File: config.mk
export PLATFORM = ihp-sg13g2
export DESIGN_NAME = vector_argmax_flat
export DESIGN_NICKNAME = d
export VERILOG_FILES = /design/src/rtl/vector_argmax_pkg.sv /design/src/rtl/vector_argmax_if.sv /design/src/rtl/vector_argmax_fp32_gt.sv /design/src/rtl/vector_argmax.sv /design/src/flat_wrapper.sv
export SDC_FILE = /design/constraint.sdc
export NUM_CORES = 1
export LEC_CHECK = 0
export BUFFER_PORTS_ARGS = -buffer_cell sg13g2_buf_2
export CAP_MARGIN = 20
export CORE_MARGIN = 20
export CORE_UTILIZATION = 55
export CTS_CLUSTER_SIZE = 7
export DETAILED_ROUTE_END_ITERATION = 6
export PLACE_DENSITY = 0.76
export SLEW_MARGIN = 20
export SYNTH_ARGS = -nofsm -noshare
export SYNTH_HDL_FRONTEND = slang
export SYNTH_HIERARCHICAL = 1
export SYNTH_SLANG_ARGS = --single-unit
File: constraint.sdc
create_clock -name clk -period 4.55 [get_ports clk]
set_clock_uncertainty 0.1 [all_clocks]
set_input_delay 0.91 -clock clk [delete_from_list [all_inputs] [get_ports clk]]
set_output_delay 0.91 -clock clk [all_outputs]
set_load 0.005 [all_outputs]
File: src/rtl/vector_argmax_pkg.sv
`default_nettype none
// ============================================================================
// Module      : vector_argmax_pkg
// Description : Shared FP32 types, FSM state encoding and ordering helpers
//               for the argmax stage (and the comparator it shares).
// Revision    : 1.0 - initial release
// ============================================================================
package vector_argmax_pkg;

    typedef logic [31:0] fp32_t;

    localparam logic [7:0]  FP32_EXP_ONES  = 8'hFF;
    localparam logic [31:0] FP32_NEG_ZERO  = 32'h8000_0000;
    localparam logic [31:0] FP32_SIGN_MASK = 32'h8000_0000;

    typedef enum logic [1:0] {
        ST_IDLE = 2'd0,
        ST_SCAN = 2'd1,
        ST_DONE = 2'd2
    } state_t;

    // Index width, never narrower than one bit so VECTOR_LEN=1 still works.
    function automatic int idx_width(input int n);
        return (n > 1) ? $clog2(n) : 1;
    endfunction

    // NaN: exponent all ones with a non-zero mantissa.
    function automatic logic fp32_is_nan(input fp32_t x);
        return (x[30:23] == FP32_EXP_ONES) && (x[22:0] != 23'd0);
    endfunction

    // Monotonic unsigned key: -0 folds onto +0, negatives are bit-inverted
    // so larger magnitude sorts lower, positives get the top bit set.
    function automatic logic [31:0] fp32_order_key(input fp32_t x);
        fp32_t n;
        n = (x == FP32_NEG_ZERO) ? 32'h0000_0000 : x;
        return n[31] ? ~n : (n | FP32_SIGN_MASK);
    endfunction

endpackage
`default_nettype wire

File: src/rtl/vector_argmax_if.sv
`default_nettype none
// ============================================================================
// Module      : vector_argmax_if
// Description : Input-vector and result handshake bundle for vector_argmax.
// Revision    : 1.0 - initial release
// ============================================================================
interface vector_argmax_if
    import vector_argmax_pkg::*;
#(
    parameter int VECTOR_LEN = 4,
    parameter int DATA_WIDTH = 32
) ();
    localparam int IDX_W = idx_width(VECTOR_LEN);

    logic                             in_valid;
    logic                             in_ready;
    logic [VECTOR_LEN*DATA_WIDTH-1:0] in_data;
    logic                             out_valid;
    logic                             out_ready;
    logic [IDX_W-1:0]                 out_index;
    logic [DATA_WIDTH-1:0]            out_value;
    logic                             out_all_nan;

    // Producer of vectors / consumer of results.
    modport master (
        output in_valid, in_data, out_ready,
        input  in_ready, out_valid, out_index, out_value, out_all_nan
    );

    // The argmax block itself.
    modport slave (
        input  in_valid, in_data, out_ready,
        output in_ready, out_valid, out_index, out_value, out_all_nan
    );
endinterface
`default_nettype wire

File: src/rtl/vector_argmax_fp32_gt.sv
`default_nettype none
// ============================================================================
// Module      : fp32_gt
// Description : Combinational FP32 strict greater-than on non-NaN operands;
//               -0 and +0 compare equal, infinities order naturally.
// Revision    : 1.0 - initial release
// ============================================================================
module fp32_gt
    import vector_argmax_pkg::*;
(
    input  fp32_t a,
    input  fp32_t b,
    output logic  a_gt_b
);
    // Unsigned compare of the order keys gives the IEEE ordering.
    assign a_gt_b = (fp32_order_key(a) > fp32_order_key(b));
endmodule
`default_nettype wire

File: src/rtl/vector_argmax.sv
`default_nettype none
// ============================================================================
// Module      : vector_argmax
// Description : Sequential argmax over an FP32 vector, one element per clock.
//               NaNs are skipped; ties resolve to the lowest index.
// Revision    : 1.0 - initial release
// ============================================================================
module vector_argmax
    import vector_argmax_pkg::*;
#(
    parameter int VECTOR_LEN = 4,
    parameter int DATA_WIDTH = 32
) (
    input  wire logic        clk,
    input  wire logic        rst_n,
    vector_argmax_if.slave   bus
);
    localparam int IDX_W = idx_width(VECTOR_LEN);
    localparam logic [IDX_W-1:0] c_last_idx = IDX_W'(VECTOR_LEN - 1);

    state_t           r_state;
    state_t           w_state_next;
    fp32_t            r_vec [VECTOR_LEN];
    logic [IDX_W-1:0] r_idx;
    logic             r_have_max;
    logic [IDX_W-1:0] r_max_idx;
    fp32_t            r_max_val;

    fp32_t            w_elem;
    logic             w_elem_gt;
    logic             w_take;
    logic             w_have_next;
    logic [IDX_W-1:0] w_max_idx_next;
    fp32_t            w_max_val_next;
    logic             w_last;
    logic             w_accept;

    assign bus.in_ready  = (r_state == ST_IDLE);
    assign bus.out_valid = (r_state == ST_DONE);
    assign w_accept      = bus.in_valid && (r_state == ST_IDLE);

    assign w_elem = r_vec[r_idx];
    assign w_last = (r_idx == c_last_idx);

    fp32_gt u_gt (
        .a      (w_elem),
        .b      (r_max_val),
        .a_gt_b (w_elem_gt)
    );

    // Running-max update for the element under evaluation this cycle.
    assign w_take         = !fp32_is_nan(w_elem) && (!r_have_max || w_elem_gt);
    assign w_have_next    = r_have_max || w_take;
    assign w_max_idx_next = w_take ? r_idx  : r_max_idx;
    assign w_max_val_next = w_take ? w_elem : r_max_val;

    // State register.
    always_ff @(posedge clk) begin
        if (!rst_n) r_state <= ST_IDLE;
        else        r_state <= w_state_next;
    end

    // Next-state decode.
    always_comb begin
        w_state_next = r_state;
        case (r_state)
            ST_IDLE: if (w_accept)      w_state_next = ST_SCAN;
            ST_SCAN: if (w_last)        w_state_next = ST_DONE;
            ST_DONE: if (bus.out_ready) w_state_next = ST_IDLE;
            default:                    w_state_next = ST_IDLE;
        endcase
    end

    // Vector capture, scan counter, running max and result registers.
    always_ff @(posedge clk) begin
        if (!rst_n) begin
            r_idx           <= '0;
            r_have_max      <= 1'b0;
            r_max_idx       <= '0;
            r_max_val       <= '0;
            bus.out_index   <= '0;
            bus.out_value   <= '0;
            bus.out_all_nan <= 1'b0;
        end else begin
            case (r_state)
                ST_IDLE: begin
                    if (w_accept) begin
                        for (int i = 0; i < VECTOR_LEN; i++) begin
                            r_vec[i] <= bus.in_data[i*DATA_WIDTH +: DATA_WIDTH];
                        end
                        r_idx      <= '0;
                        r_have_max <= 1'b0;
                    end
                end
                ST_SCAN: begin
                    r_have_max <= w_have_next;
                    r_max_idx  <= w_max_idx_next;
                    r_max_val  <= w_max_val_next;
                    if (w_last) begin
                        // An all-NaN vector reports element 0 verbatim.
                        bus.out_index   <= w_have_next ? w_max_idx_next : '0;
                        bus.out_value   <= w_have_next ? w_max_val_next : r_vec[0];
                        bus.out_all_nan <= !w_have_next;
                    end else begin
                        r_idx <= r_idx + IDX_W'(1);
                    end
                end
                default: ;
            endcase
        end
    end

endmodule
`default_nettype wire
File: src/flat_wrapper.sv
// flat-port wrapper written by rule: the top's interface ports become plain ports
module vector_argmax_flat import vector_argmax_pkg::*;
#(
    parameter int VECTOR_LEN = 4,
    parameter int DATA_WIDTH = 32
)
  (clk, rst_n, bus_in_valid, bus_in_data, bus_out_ready, bus_in_ready, bus_out_valid, bus_out_index, bus_out_value, bus_out_all_nan);
  vector_argmax_if #(.VECTOR_LEN(VECTOR_LEN), .DATA_WIDTH(DATA_WIDTH)) bus_i ();
  input  wire logic clk;
  input  wire logic rst_n;
  input wire logic [$bits(bus_i.in_valid)-1:0] bus_in_valid;
  input wire logic [$bits(bus_i.in_data)-1:0] bus_in_data;
  input wire logic [$bits(bus_i.out_ready)-1:0] bus_out_ready;
  output wire logic [$bits(bus_i.in_ready)-1:0] bus_in_ready;
  output wire logic [$bits(bus_i.out_valid)-1:0] bus_out_valid;
  output wire logic [$bits(bus_i.out_index)-1:0] bus_out_index;
  output wire logic [$bits(bus_i.out_value)-1:0] bus_out_value;
  output wire logic [$bits(bus_i.out_all_nan)-1:0] bus_out_all_nan;
  assign bus_i.in_valid = bus_in_valid;
  assign bus_i.in_data = bus_in_data;
  assign bus_i.out_ready = bus_out_ready;
  assign bus_in_ready = bus_i.in_ready;
  assign bus_out_valid = bus_i.out_valid;
  assign bus_out_index = bus_i.out_index;
  assign bus_out_value = bus_i.out_value;
  assign bus_out_all_nan = bus_i.out_all_nan;
  vector_argmax #(.VECTOR_LEN(VECTOR_LEN), .DATA_WIDTH(DATA_WIDTH)) u_core (.clk(clk), .rst_n(rst_n), .bus(bus_i));
endmodule
==> results of run 1 <==
[layer usage]
metal,track usage (%),part of all wire [%],vias to the layer above
Metal5,0,0.046,-
Metal3,16.8,46,194
Metal4,0.154,2.7,8
Metal2,24.3,51,3733
Metal1,-,-,4389
[cells by family after synthesis]
| family | synth area share, % |
|---|---|
| AND/OR/NAND/NOR | 10.3 |
| flip-flops | 49.5 |
| multiplexers | 20.6 |
| AO/OA/AOI/OAI | 8.91 |
| buffers and inverters | 5.61 |
| XOR/XNOR | 5.03 |
| other | 0.0359 |
[path summary, 6_finish.rpt]
path / slack [ns] / endpoint / from
setup / recovery: 0.38 / u_core/r_max_val[1]$_SDFFE_PN0P_ / register
hold / removal: 0.21 / u_core/r_vec[1][22]$_DFFE_PP_ / u_core/r_vec[1][22]$_DFFE_PP_
setup reg to reg: 0.38 / u_core/r_max_val[1]$_SDFFE_PN0P_ / register
hold reg to reg: 0.21 / u_core/r_vec[1][22]$_DFFE_PP_ / u_core/r_vec[1][22]$_DFFE_PP_
[state kept, by name (all words and copies together) (netlist names), named ones only]
register	cells
u_core/r_state	2
u_core/bus.out_value	32
u_core/r_idx	2
u_core/r_max_idx	2
u_core/bus.out_index	2
u_core/r_vec	128
u_core/r_have_max	1
u_core/r_max_val	32
u_core/bus.out_all_nan	1
[cell usage in the layout, fill, tap and decap left out, types with 2 or more instances in the layout]
cell type,synthesis,routed
dfrbpq_1,204,204
tiehi,1,204
buf_2,8,177
mux2_1,162,162
buf_1,37,84
o21ai_1,57,57
xnor2_1,52,52
a22oi_1,51,51
and2_1,49,48
nor2_1,40,40
inv_1,38,39
a21oi_1,35,35
buf_16,9,33
mux4_1,32,32
nand2_1,22,22
a221oi_1,19,19
nor4_1,19,18
xor2_1,18,18
nor2b_1,15,15
nor3_1,12,12
nand2b_1,11,11
buf_8,2,10
nor2_2,10,10
nand4_1,9,9
and4_1,6,6
a21oi_2,5,5
or4_1,5,5
a21o_1,5,5
or2_1,5,5
and3_1,5,5
nand3_1,4,4
buf_4,9,4
nand3b_1,3,3
nor4_2,1,2
or3_1,2,2
[final cells by class]
cell class              instances  area [µm²]
inverters                      38         207
multi-input cells             657        9080
clock inverters                 1        5.44
flip-flops and latches        204        9990
tie cells                     204        1480
repair buffers                266        2300
fillers                      1610       10600
clock buffers                  42        1710
[power groups by stage]
stage                     Sequential [mW]  Combinational (mW)  Clock (mW)
final                                2.85                1.00        1.75
after floorplan                      2.82               0.781           0
after global routing                 2.88                1.09        1.83
after CTS                            2.85               0.986        1.76
after detailed placement             2.87               0.978           0
after global placement               2.87               0.964           0
[critical path, stage by stage, from the launching register on]
cell and delay [ns]:
dfrbpq_1 0.18, buf_2 0.21, buf_1 0.28, mux4_1 0.42, nor4_2 0.21, nand4_1 0.15
buf_2 0.11, and2_2 0.15, buf_1 0.13, buf_1 0.19, xnor2_1 0.14, nor2_1 0.07
nor2_1 0.10, nand3_1 0.09, o21ai_1 0.13, and3_1 0.15, a221oi_1 0.08, nor2_1 0.19
a21oi_2 0.11, a22oi_1 0.22, buf_4 0.18, buf_1 0.16, mux2_1 0.20, and2_1 0.08
[repair_timing]
action,4_1_cts,5_1_grt
setup endpoints to repair,0,34
setup buffers,0,2
resized for setup,0,4
endpoints found under the hold margin,0,0
==> reports/qor.txt, run 1 <==
Port Buf Inserts -> 168
post-synth top area cell -> dfrbpq_1
H-tree depth -> 3
Reg2Reg Depth -> 23
Pint -> 4.43 mW
drt total wl -> 41.3 mm
NetSw -> 1.18 mW
Avg WL per Cell -> 29.3 µm
maximum clock path buffer count -> 3
final hold viol count -> 0
vias after detailed routing -> 8324
fmax -> 0.240 GHz
DR iter-0 viols -> 446
remaining antenna violation count -> 0
GR Overflow Total -> 0
mapped cell area -> 20200 µm²
Num CTS Buffers -> 39
top-count cell post-synth -> dfrbpq_1
final worst-path setup slack -> 0.382 ns
Initial Util -> 57.1%
CTS root buf -> buf_8
most frequent cells after synthesis -> dfrbpq_1 (204), mux2_1 (162), o21ai_1 (57), xnor2_1 (52), a22oi_1 (51)
Die X -> 232 µm
Slew @ Worst Pin -> 0.659 ns
Setup TNS -> 0 ns
Worst-Skew Late Latency -> 0.29 ns
Sink Count -> 204
layout cell share with drive strength beyond 1 -> 17.4%
Reg power frac -> 50.8%
RSZ-0062 raised after global routing -> false
post-synth top area share -> 49.5%
Core Util, Final -> 70.0%
Metal4 routed WL -> 1.10 mm
setup violators final -> 0
Yosys reg bits -> 204
hold buffers post-CTS -> 0
Slew Viols, Final -> 0
CTS tree -> done
Synth area leaders -> dfrbpq_1 (49%), mux2_1 (15%), mux4_1 (6.0%)
Vias/cell -> 5.90
Tcrit/Tclk final -> 91.6%
Synth cell types -> 38
Reg clk slew, reported paths -> 0.02 ns
vias in the first global route -> 8737
nets@finish -> 1542
# Taps -> 0
first-pass GRT wire length -> 63.5 mm
Core Region -> 35400 µm²
relative slew slack -> 73.7%
yosys warns -> 5
final non-filler cell total -> 1412
placed inst area -> 23000 µm²
switching share of power -> 21.0%
outcome -> finished clean
tightest hold margin -> 0.214 ns
CP Max Fanout -> 8
initial antenna violation count -> 0
Synth Flop Type -> dfrbpq_1
drt first pass iters -> 5
Clock Power Share -> 31.3%
placed insts -> 1367
Syn Inst Count -> 965
WL Metal3 -> 19.1 mm
Worst Hold Path Cells -> 1
diodes inserted -> 0
Cell Rows -> 49
Die Area -> 53700 µm²
Metal2 Wirelength -> 21.2 mm
kind of critical path -> register to register
Peak VDD IR -> 6460 µV
required time worst endpoint -> 4.62 ns
MaxCap Viol Count -> 0
gr usage total -> 10.1%
startpoint class of the critical path -> register
critical path endpoint category -> register
Design Area, Final -> 24800 µm²
Post-DP HPWL -> 33.2 mm
LEAKAGE -> 833 nW
Die Ht -> 232 µm
power share of the combinational group -> 17.8%
pre-CTS WS -> 0.286 ns
min-delay worst type -> register to register
IO Count -> 169
max-fanout violation count -> 0
GPL Wtd Cong -> 0.564
sequential fraction of the synthesis area -> 49.5%
min Tclk post-route -> 4.17 ns
# DRC -> 0
Area growth, synth to finish -> 22.6%
Pwr Total -> 5.60 mW
PwrDens -> 226 nW/µm²
synthesized area per cell -> 20.9 µm²
Worst EP arrival -> 4.24 ns
largest net degree at the start of global routing -> 9
Note: power is estimated with default switching activity, not from simulation.
==> run 2, diff against run 1 <==
--- a/config.mk
+++ b/config.mk
@@ -7,11 +7,13 @@
 export LEC_CHECK = 0
 export BUFFER_PORTS_ARGS = -buffer_cell sg13g2_buf_2
 export CAP_MARGIN = 20
+export CELL_PAD_IN_SITES_DETAIL_PLACEMENT = 0
+export CELL_PAD_IN_SITES_GLOBAL_PLACEMENT = 1
 export CORE_MARGIN = 20
-export CORE_UTILIZATION = 55
+export CORE_UTILIZATION = 48
 export CTS_CLUSTER_SIZE = 7
 export DETAILED_ROUTE_END_ITERATION = 6
-export PLACE_DENSITY = 0.76
+export PLACE_DENSITY = 0.79
 export SLEW_MARGIN = 20
 export SYNTH_ARGS = -nofsm -noshare
 export SYNTH_HDL_FRONTEND = slang
==> reports/qor.txt, run 2 (synthesis results as in run 1) <==
MaxCap Viol Count -> 0 (unchanged)
GPL Wtd Cong -> 0.535 (-5.1%)
most frequent cells in the layout -> tiehi (204), dfrbpq_1 (202), buf_2 (176)
first-pass GRT wire length -> 64.5 mm (+1.6%)
Slew Viols, Final -> 0 (unchanged)
diodes inserted -> 0 (unchanged)
critical path endpoint category -> register
CP Max Fanout -> 8 (unchanged)
H-tree depth -> 3 (unchanged)
GR Overflow Total -> 0 (unchanged)
Pint -> 4.44 mW (+0.33%)
nets@finish -> 1552 (+0.65%)
relative slew slack -> 74.2% (+0.49 points)
Largest register FFs -> 128 (unchanged)
initial antenna violation count -> 0 (unchanged)
final worst-path setup slack -> 0.411 ns (+0.0282 ns)
power share of the combinational group -> 18.2% (+0.4 points)
drt first pass iters -> 4 (-1)
min Tclk post-route -> 4.14 ns (-0.0282 ns)
register bank with the most flops -> u_core/r_vec
Cell Rows -> 53 (+8.2%)
NetSw -> 1.20 mW (+2.0%)
Worst EP arrival -> 4.20 ns (-0.04 ns)
Tcrit/Tclk final -> 91.0% (-0.62 points)
largest net degree at the start of global routing -> 9 (unchanged)
switching share of power -> 21.3% (+0.27 points)
# DRC -> 0 (unchanged)
RSZ-0062 raised after global routing -> false
Avg WL per Cell -> 30.2 µm (+3.1%)
CTS root buf -> buf_8
Reg power frac -> 50.6% (-0.2 points)
DR iter-0 viols -> 434 (-2.7%)
Die Ht -> 245 µm (+5.8%)
Pwr Total -> 5.64 mW (+0.68%)
startpoint class of the critical path -> register
max-fanout violation count -> 0 (unchanged)
PwrDens -> 226 nW/µm² (about the same)
drt total wl -> 42.9 mm (+3.8%)
IO Count -> 169 (unchanged)
final hold viol count -> 0 (unchanged)
kind of critical path -> register to register
Worst-Skew Late Latency -> 0.30 ns (about the same)
Post-DP HPWL -> 34.3 mm (+3.1%)
vias after detailed routing -> 8278 (-0.55%)
biggest regs -> u_core/r_vec x128, u_core/bus.out_value x32, u_core/r_max_val x32
Reg clk slew, reported paths -> 0.02 ns (about the same)
outcome -> finished clean
commonest non-fill, non-tap cell in the layout -> tiehi
min-delay worst type -> register to register
pre-CTS WS -> 0.158 ns (-0.128 ns)
Clock Power Share -> 31.2% (about the same)
Setup TNS -> 0 ns (unchanged)
Vias/cell -> 5.82 (-1.3%)
Initial Util -> 49.2% (-7.9 points)
FILL cells -> 2111 (+31%)
LEAKAGE -> 1170 nW (+41%)
Peak VDD IR -> 3190 µV (-51%)
Area growth, synth to finish -> 23.4%
Num CTS Buffers -> 39 (unchanged)
fmax -> 0.242 GHz (+0.68%)
Die Area -> 60100 µm² (+12%)
Port Buf Inserts -> 168 (unchanged)
vias in the first global route -> 8946 (+2.4%)
Core Region -> 41100 µm² (+16%)
Die X -> 245 µm (+5.8%)
# Taps -> 0 (unchanged)
required time worst endpoint -> 4.61 ns (about the same)
CTS tree -> done
maximum clock path buffer count -> 3 (unchanged)
setup violators final -> 0 (unchanged)
hold buffers post-CTS -> 0 (unchanged)
remaining antenna violation count -> 0 (unchanged)
Slew @ Worst Pin -> 0.647 ns (-0.0122 ns)
layout cell share with drive strength beyond 1 -> 17.9% (+0.58 points)
gr usage total -> 9.31% (-0.83 points)
Sink Count -> 204 (unchanged)
## run 2: changes by cell type in the layout (fill, tap and decap cells not counted), moves of 2 or more
| cell | previous run | this run |
|---|---|---|
| buf_4 | 4 | 11 |
| dfrbpq_1 | 204 | 202 |
| dfrbpq_2 | 0 | 2 |
| buf_1 | 84 | 87 |
## run 2: power groups by stage
stage	combinational [mW]	clock, mW	sequential (mW)
2_1_floorplan	0.781	0	2.82
5_1_grt	1.12	1.84	2.88
3_3_place_gp	0.987	0	2.87
6_report	1.03	1.76	2.86
3_5_place_dp	0.999	0	2.88
4_1_cts	1.01	1.78	2.86
## run 2: path summary, 6_finish.rpt
check | cells past startpoint | startpoint | end | slack, ns
worst max register to register | 21 | register | u_core/bus.out_value[20]$_SDFFE_PN0P_ | 0.41
worst max-delay path | 21 | register | u_core/bus.out_value[20]$_SDFFE_PN0P_ | 0.41
worst min-delay path | 2 | u_core/bus.out_all_nan$_SDFFE_PN0P_ | u_core/bus.out_all_nan$_SDFFE_PN0P_ | 0.20
worst min register to register | 2 | u_core/bus.out_all_nan$_SDFFE_PN0P_ | u_core/bus.out_all_nan$_SDFFE_PN0P_ | 0.20
## run 2: timing repair
action                     in CTS  in global routing
setup endpoints to repair       0                 57
resized for setup               0                  9
setup buffers                   0                  1
## run 2: metrics by stage
stage | cell area (µm²) | std cells | hold WS [ns] | utilization, %
2_1_floorplan | 21700 | 1168 | 0.189 | -
3_3_place_gp | 23100 | 1378 | 0.193 | 56.3
3_5_place_dp | 23100 | 1378 | 0.198 | 56.3
4_1_cts | 24900 | 1421 | 0.205 | 60.5
5_1_grt | 24900 | 1422 | 0.222 | 60.7
6_report | 24900 | 1422 | 0.201 | 60.7
## run 2: layout make-up
cell class	instances	area, µm²	share of cell area [%]
Sequential cell	204	10000	40.1
Multi-Input combinational cell	657	9090	36.5
Timing Repair Buffer	276	2430	9.77
Clock buffer	42	1710	6.86
Tie cell	204	1480	5.94
Inverter	38	207	0.830
Clock inverter	1	5.44	0.0218
## run 2: per-layer routing
layer	global-route usage, %	vias up	wire [µm]
Metal2	21.6	3722	21500
Metal4	0.108	2	1020
Metal1	-	4396	-
Metal3	16.1	158	20400
Metal5	0	-	1
## run 2: critical path, stage by stage, from the launching register on
cell	delay [ns]
dfrbpq_2	0.26
buf_4	0.20
mux4_1	0.36
or4_1	0.25
nor4_2	0.15
nand4_1	0.24
and2_1	0.16
xnor2_1	0.17
or4_1	0.25
a221oi_1	0.16
nand4_1	0.25
a21oi_1	0.15
o21ai_1	0.08
a221oi_1	0.17
nor2_1	0.13
a21oi_2	0.09
buf_1	0.16
buf_2	0.19
buf_1	0.20
and2_1	0.13
a21oi_1	0.04
o21ai_1	0.10
==> run 3, diff against run 2 <==
--- a/config.mk
+++ b/config.mk
@@ -13,7 +13,7 @@
 export CORE_UTILIZATION = 48
 export CTS_CLUSTER_SIZE = 7
 export DETAILED_ROUTE_END_ITERATION = 6
-export PLACE_DENSITY = 0.79
+export PLACE_DENSITY_LB_ADDON = 0.1
 export SLEW_MARGIN = 20
 export SYNTH_ARGS = -nofsm -noshare
 export SYNTH_HDL_FRONTEND = slang
==> reports/qor.txt, run 3 (synthesis results as in run 1) <==
outcome -> finished clean
Tcrit/Tclk final -> 93.2% (+2.2 points)
Metal4 routed WL -> 825 µm (-19%)
Reg clk slew, reported paths -> 0.02 ns (about the same)
kind of critical path -> register to register
Reg area -> 9990 µm² (about the same)
Worst EP arrival -> 4.32 ns (+0.12 ns)
fmax -> 0.236 GHz (-2.4%)
drt first pass iters -> 5 (+1)
area of the multi-input gates -> 9080 µm² (about the same)
Metal4 usage -> 0% (-0.11 points)
Vias/cell -> 5.87 (+0.86%)
critical path endpoint category -> register
startpoint class of the critical path -> register
Core Util, Final -> 60.6% (-0.13 points)
pre-CTS WS -> 0.185 ns (+0.0277 ns)
first-pass GRT wire length -> 65.3 mm (+1.2%)
final worst-path setup slack -> 0.309 ns (-0.102 ns)
Worst Hold Path Cells -> 2 (unchanged)
routing usage on Metal2 -> 21.3% (-0.30 points)
Pwr Total -> 5.64 mW (about the same)
remaining antenna violation count -> 0 (unchanged)
Sink Count -> 204 (unchanged)
CTS tree -> done
DR iter-0 viols -> 477 (+9.9%)
diodes inserted -> 0 (unchanged)
min-delay worst type -> register to register
Reg2Reg Depth -> 25 (+19%)
# Taps -> 0 (unchanged)
gr usage total -> 9.41% (+0.10 points)
Die X -> 245 µm (unchanged)
min Tclk post-route -> 4.24 ns (+0.102 ns)
maximum clock path buffer count -> 3 (unchanged)
biggest regs -> u_core/r_vec x128, u_core/bus.out_value x32, u_core/r_max_val x32
Slowest-stage cell, CP -> mux4_1
Max stage delay on crit path -> 0.32 ns (-0.04 ns)
Largest register FFs -> 128 (unchanged)
FILL cells -> 2110 (-0.047%)
max-fanout violation count -> 0 (unchanged)
most frequent cells in the layout -> dfrbpq_1 (204), tiehi (204), buf_2 (179)
vias after detailed routing -> 8355 (+0.93%)
MaxCap Viol Count -> 0 (unchanged)
GR Overflow Total -> 0 (unchanged)
drt total wl -> 43.2 mm (+0.67%)
GPL Wtd Cong -> 0.540 (+0.86%)
Port Buf Inserts -> 168 (unchanged)
Metal3 Use GR -> 16.7% (+0.68 points)
setup violators final -> 0 (unchanged)
Setup TNS -> 0 ns (unchanged)
PwrDens -> 227 nW/µm² (+0.15%)
CP most frequent cell -> buf_1
RSZ-0062 raised after global routing -> false
required time worst endpoint -> 4.63 ns (+0.02 ns)
Worst-Skew Late Latency -> 0.29 ns (about the same)
Worst path top cell family by delay -> simple AND/OR/NAND/NOR gates
Slew @ Worst Pin -> 0.651 ns (+0.00364 ns)
H-tree depth -> 3 (unchanged)
vias in the first global route -> 9005 (+0.66%)
IO Count -> 169 (unchanged)
WL Metal3 -> 21.1 mm (+3.6%)
Initial Util -> 49.2% (unchanged)
Avg WL per Cell -> 30.4 µm (+0.60%)
final hold viol count -> 0 (unchanged)
Die Area -> 60100 µm² (unchanged)
Core Region -> 41100 µm² (unchanged)
register bank with the most flops -> u_core/r_vec
relative slew slack -> 74.0% (-0.15 points)
nets@finish -> 1553 (+0.064%)
Cell Rows -> 53 (unchanged)
Metal2 Wirelength -> 21.2 mm (-1.2%)
layout cell share with drive strength beyond 1 -> 17.3% (-0.65 points)
# DRC -> 0 (unchanged)
Num CTS Buffers -> 39 (unchanged)
CP Max Fanout -> 8 (unchanged)
Area growth, synth to finish -> 23.1%
CTS root buf -> buf_8
initial antenna violation count -> 0 (unchanged)
Slew Viols, Final -> 0 (unchanged)
Peak VDD IR -> 15800 µV (+400%)
Top Usage Layer GRT -> Metal2
LEAKAGE -> 1170 nW (about the same)
largest net degree at the start of global routing -> 9 (unchanged)
Post-DP HPWL -> 34.8 mm (+1.5%)
Crit path buffers/inverters -> 8 (+4)
Die Ht -> 245 µm (unchanged)
stages on the worst setup path -> 25 (+19%)
## run 3: power breakdown
part	switching [mW]	internal, mW	total [mW]
clock network	0.568	1.20	1.76
logic	0.516	0.505	1.02
registers	0.121	2.73	2.85
total	1.20	4.43	5.64
## run 3: path summary, 6_finish.rpt
check                                           start                                   to  slack (ns)
setup reg to reg                             register     u_core/r_max_val[1]$_SDFFE_PN0P_        0.31
hold reg to reg   u_core/bus.out_all_nan$_SDFFE_PN0P_  u_core/bus.out_all_nan$_SDFFE_PN0P_        0.21
setup / recovery                             register     u_core/r_max_val[1]$_SDFFE_PN0P_        0.31
hold / removal    u_core/bus.out_all_nan$_SDFFE_PN0P_  u_core/bus.out_all_nan$_SDFFE_PN0P_        0.21
## run 3: through the flow
step / hold slack, ns / instance area [µm²] / std cells
floorplan: 0.189 / 21700 / 1168
global placement: 0.200 / 23100 / 1376
detailed placement: 0.201 / 23100 / 1376
CTS: 0.209 / 24800 / 1419
global route: 0.220 / 24900 / 1423
finish: 0.207 / 24900 / 1423
## run 3: what timing repair did
| action | in CTS | in global routing |
|---|---|---|
| setup buffers | 0 | 4 |
| hold buffers | 0 | 0 |
| resized for setup | 0 | 4 |
| endpoints found under the setup margin | 0 | 46 |
## run 3: worst reg2reg max path, delay by kind of cell (launching register included)
kind / cells / stage delay [ns]
and+or+nand+nor: 8 / 1.29
buffers and inverters: 8 / 1.18
AOI/OAI and AO/OA: 7 / 0.76
muxes: 2 / 0.53
DFF: 1 / 0.27
## run 3: routing by layer
metal,up-vias,share of wire [%]
Metal5,-,0.0069
Metal4,2,1.9
Metal3,156,49
Metal2,3786,49
Metal1,4411,-
## run 3: final cells by class
type,instances,area share (%)
tie,204,5.95
timing repair buffer,277,9.61
multi-input combinational,657,36.5
inverter,38,0.832
sequential,204,40.2
clock buffer,42,6.87
clock inverter,1,0.0219
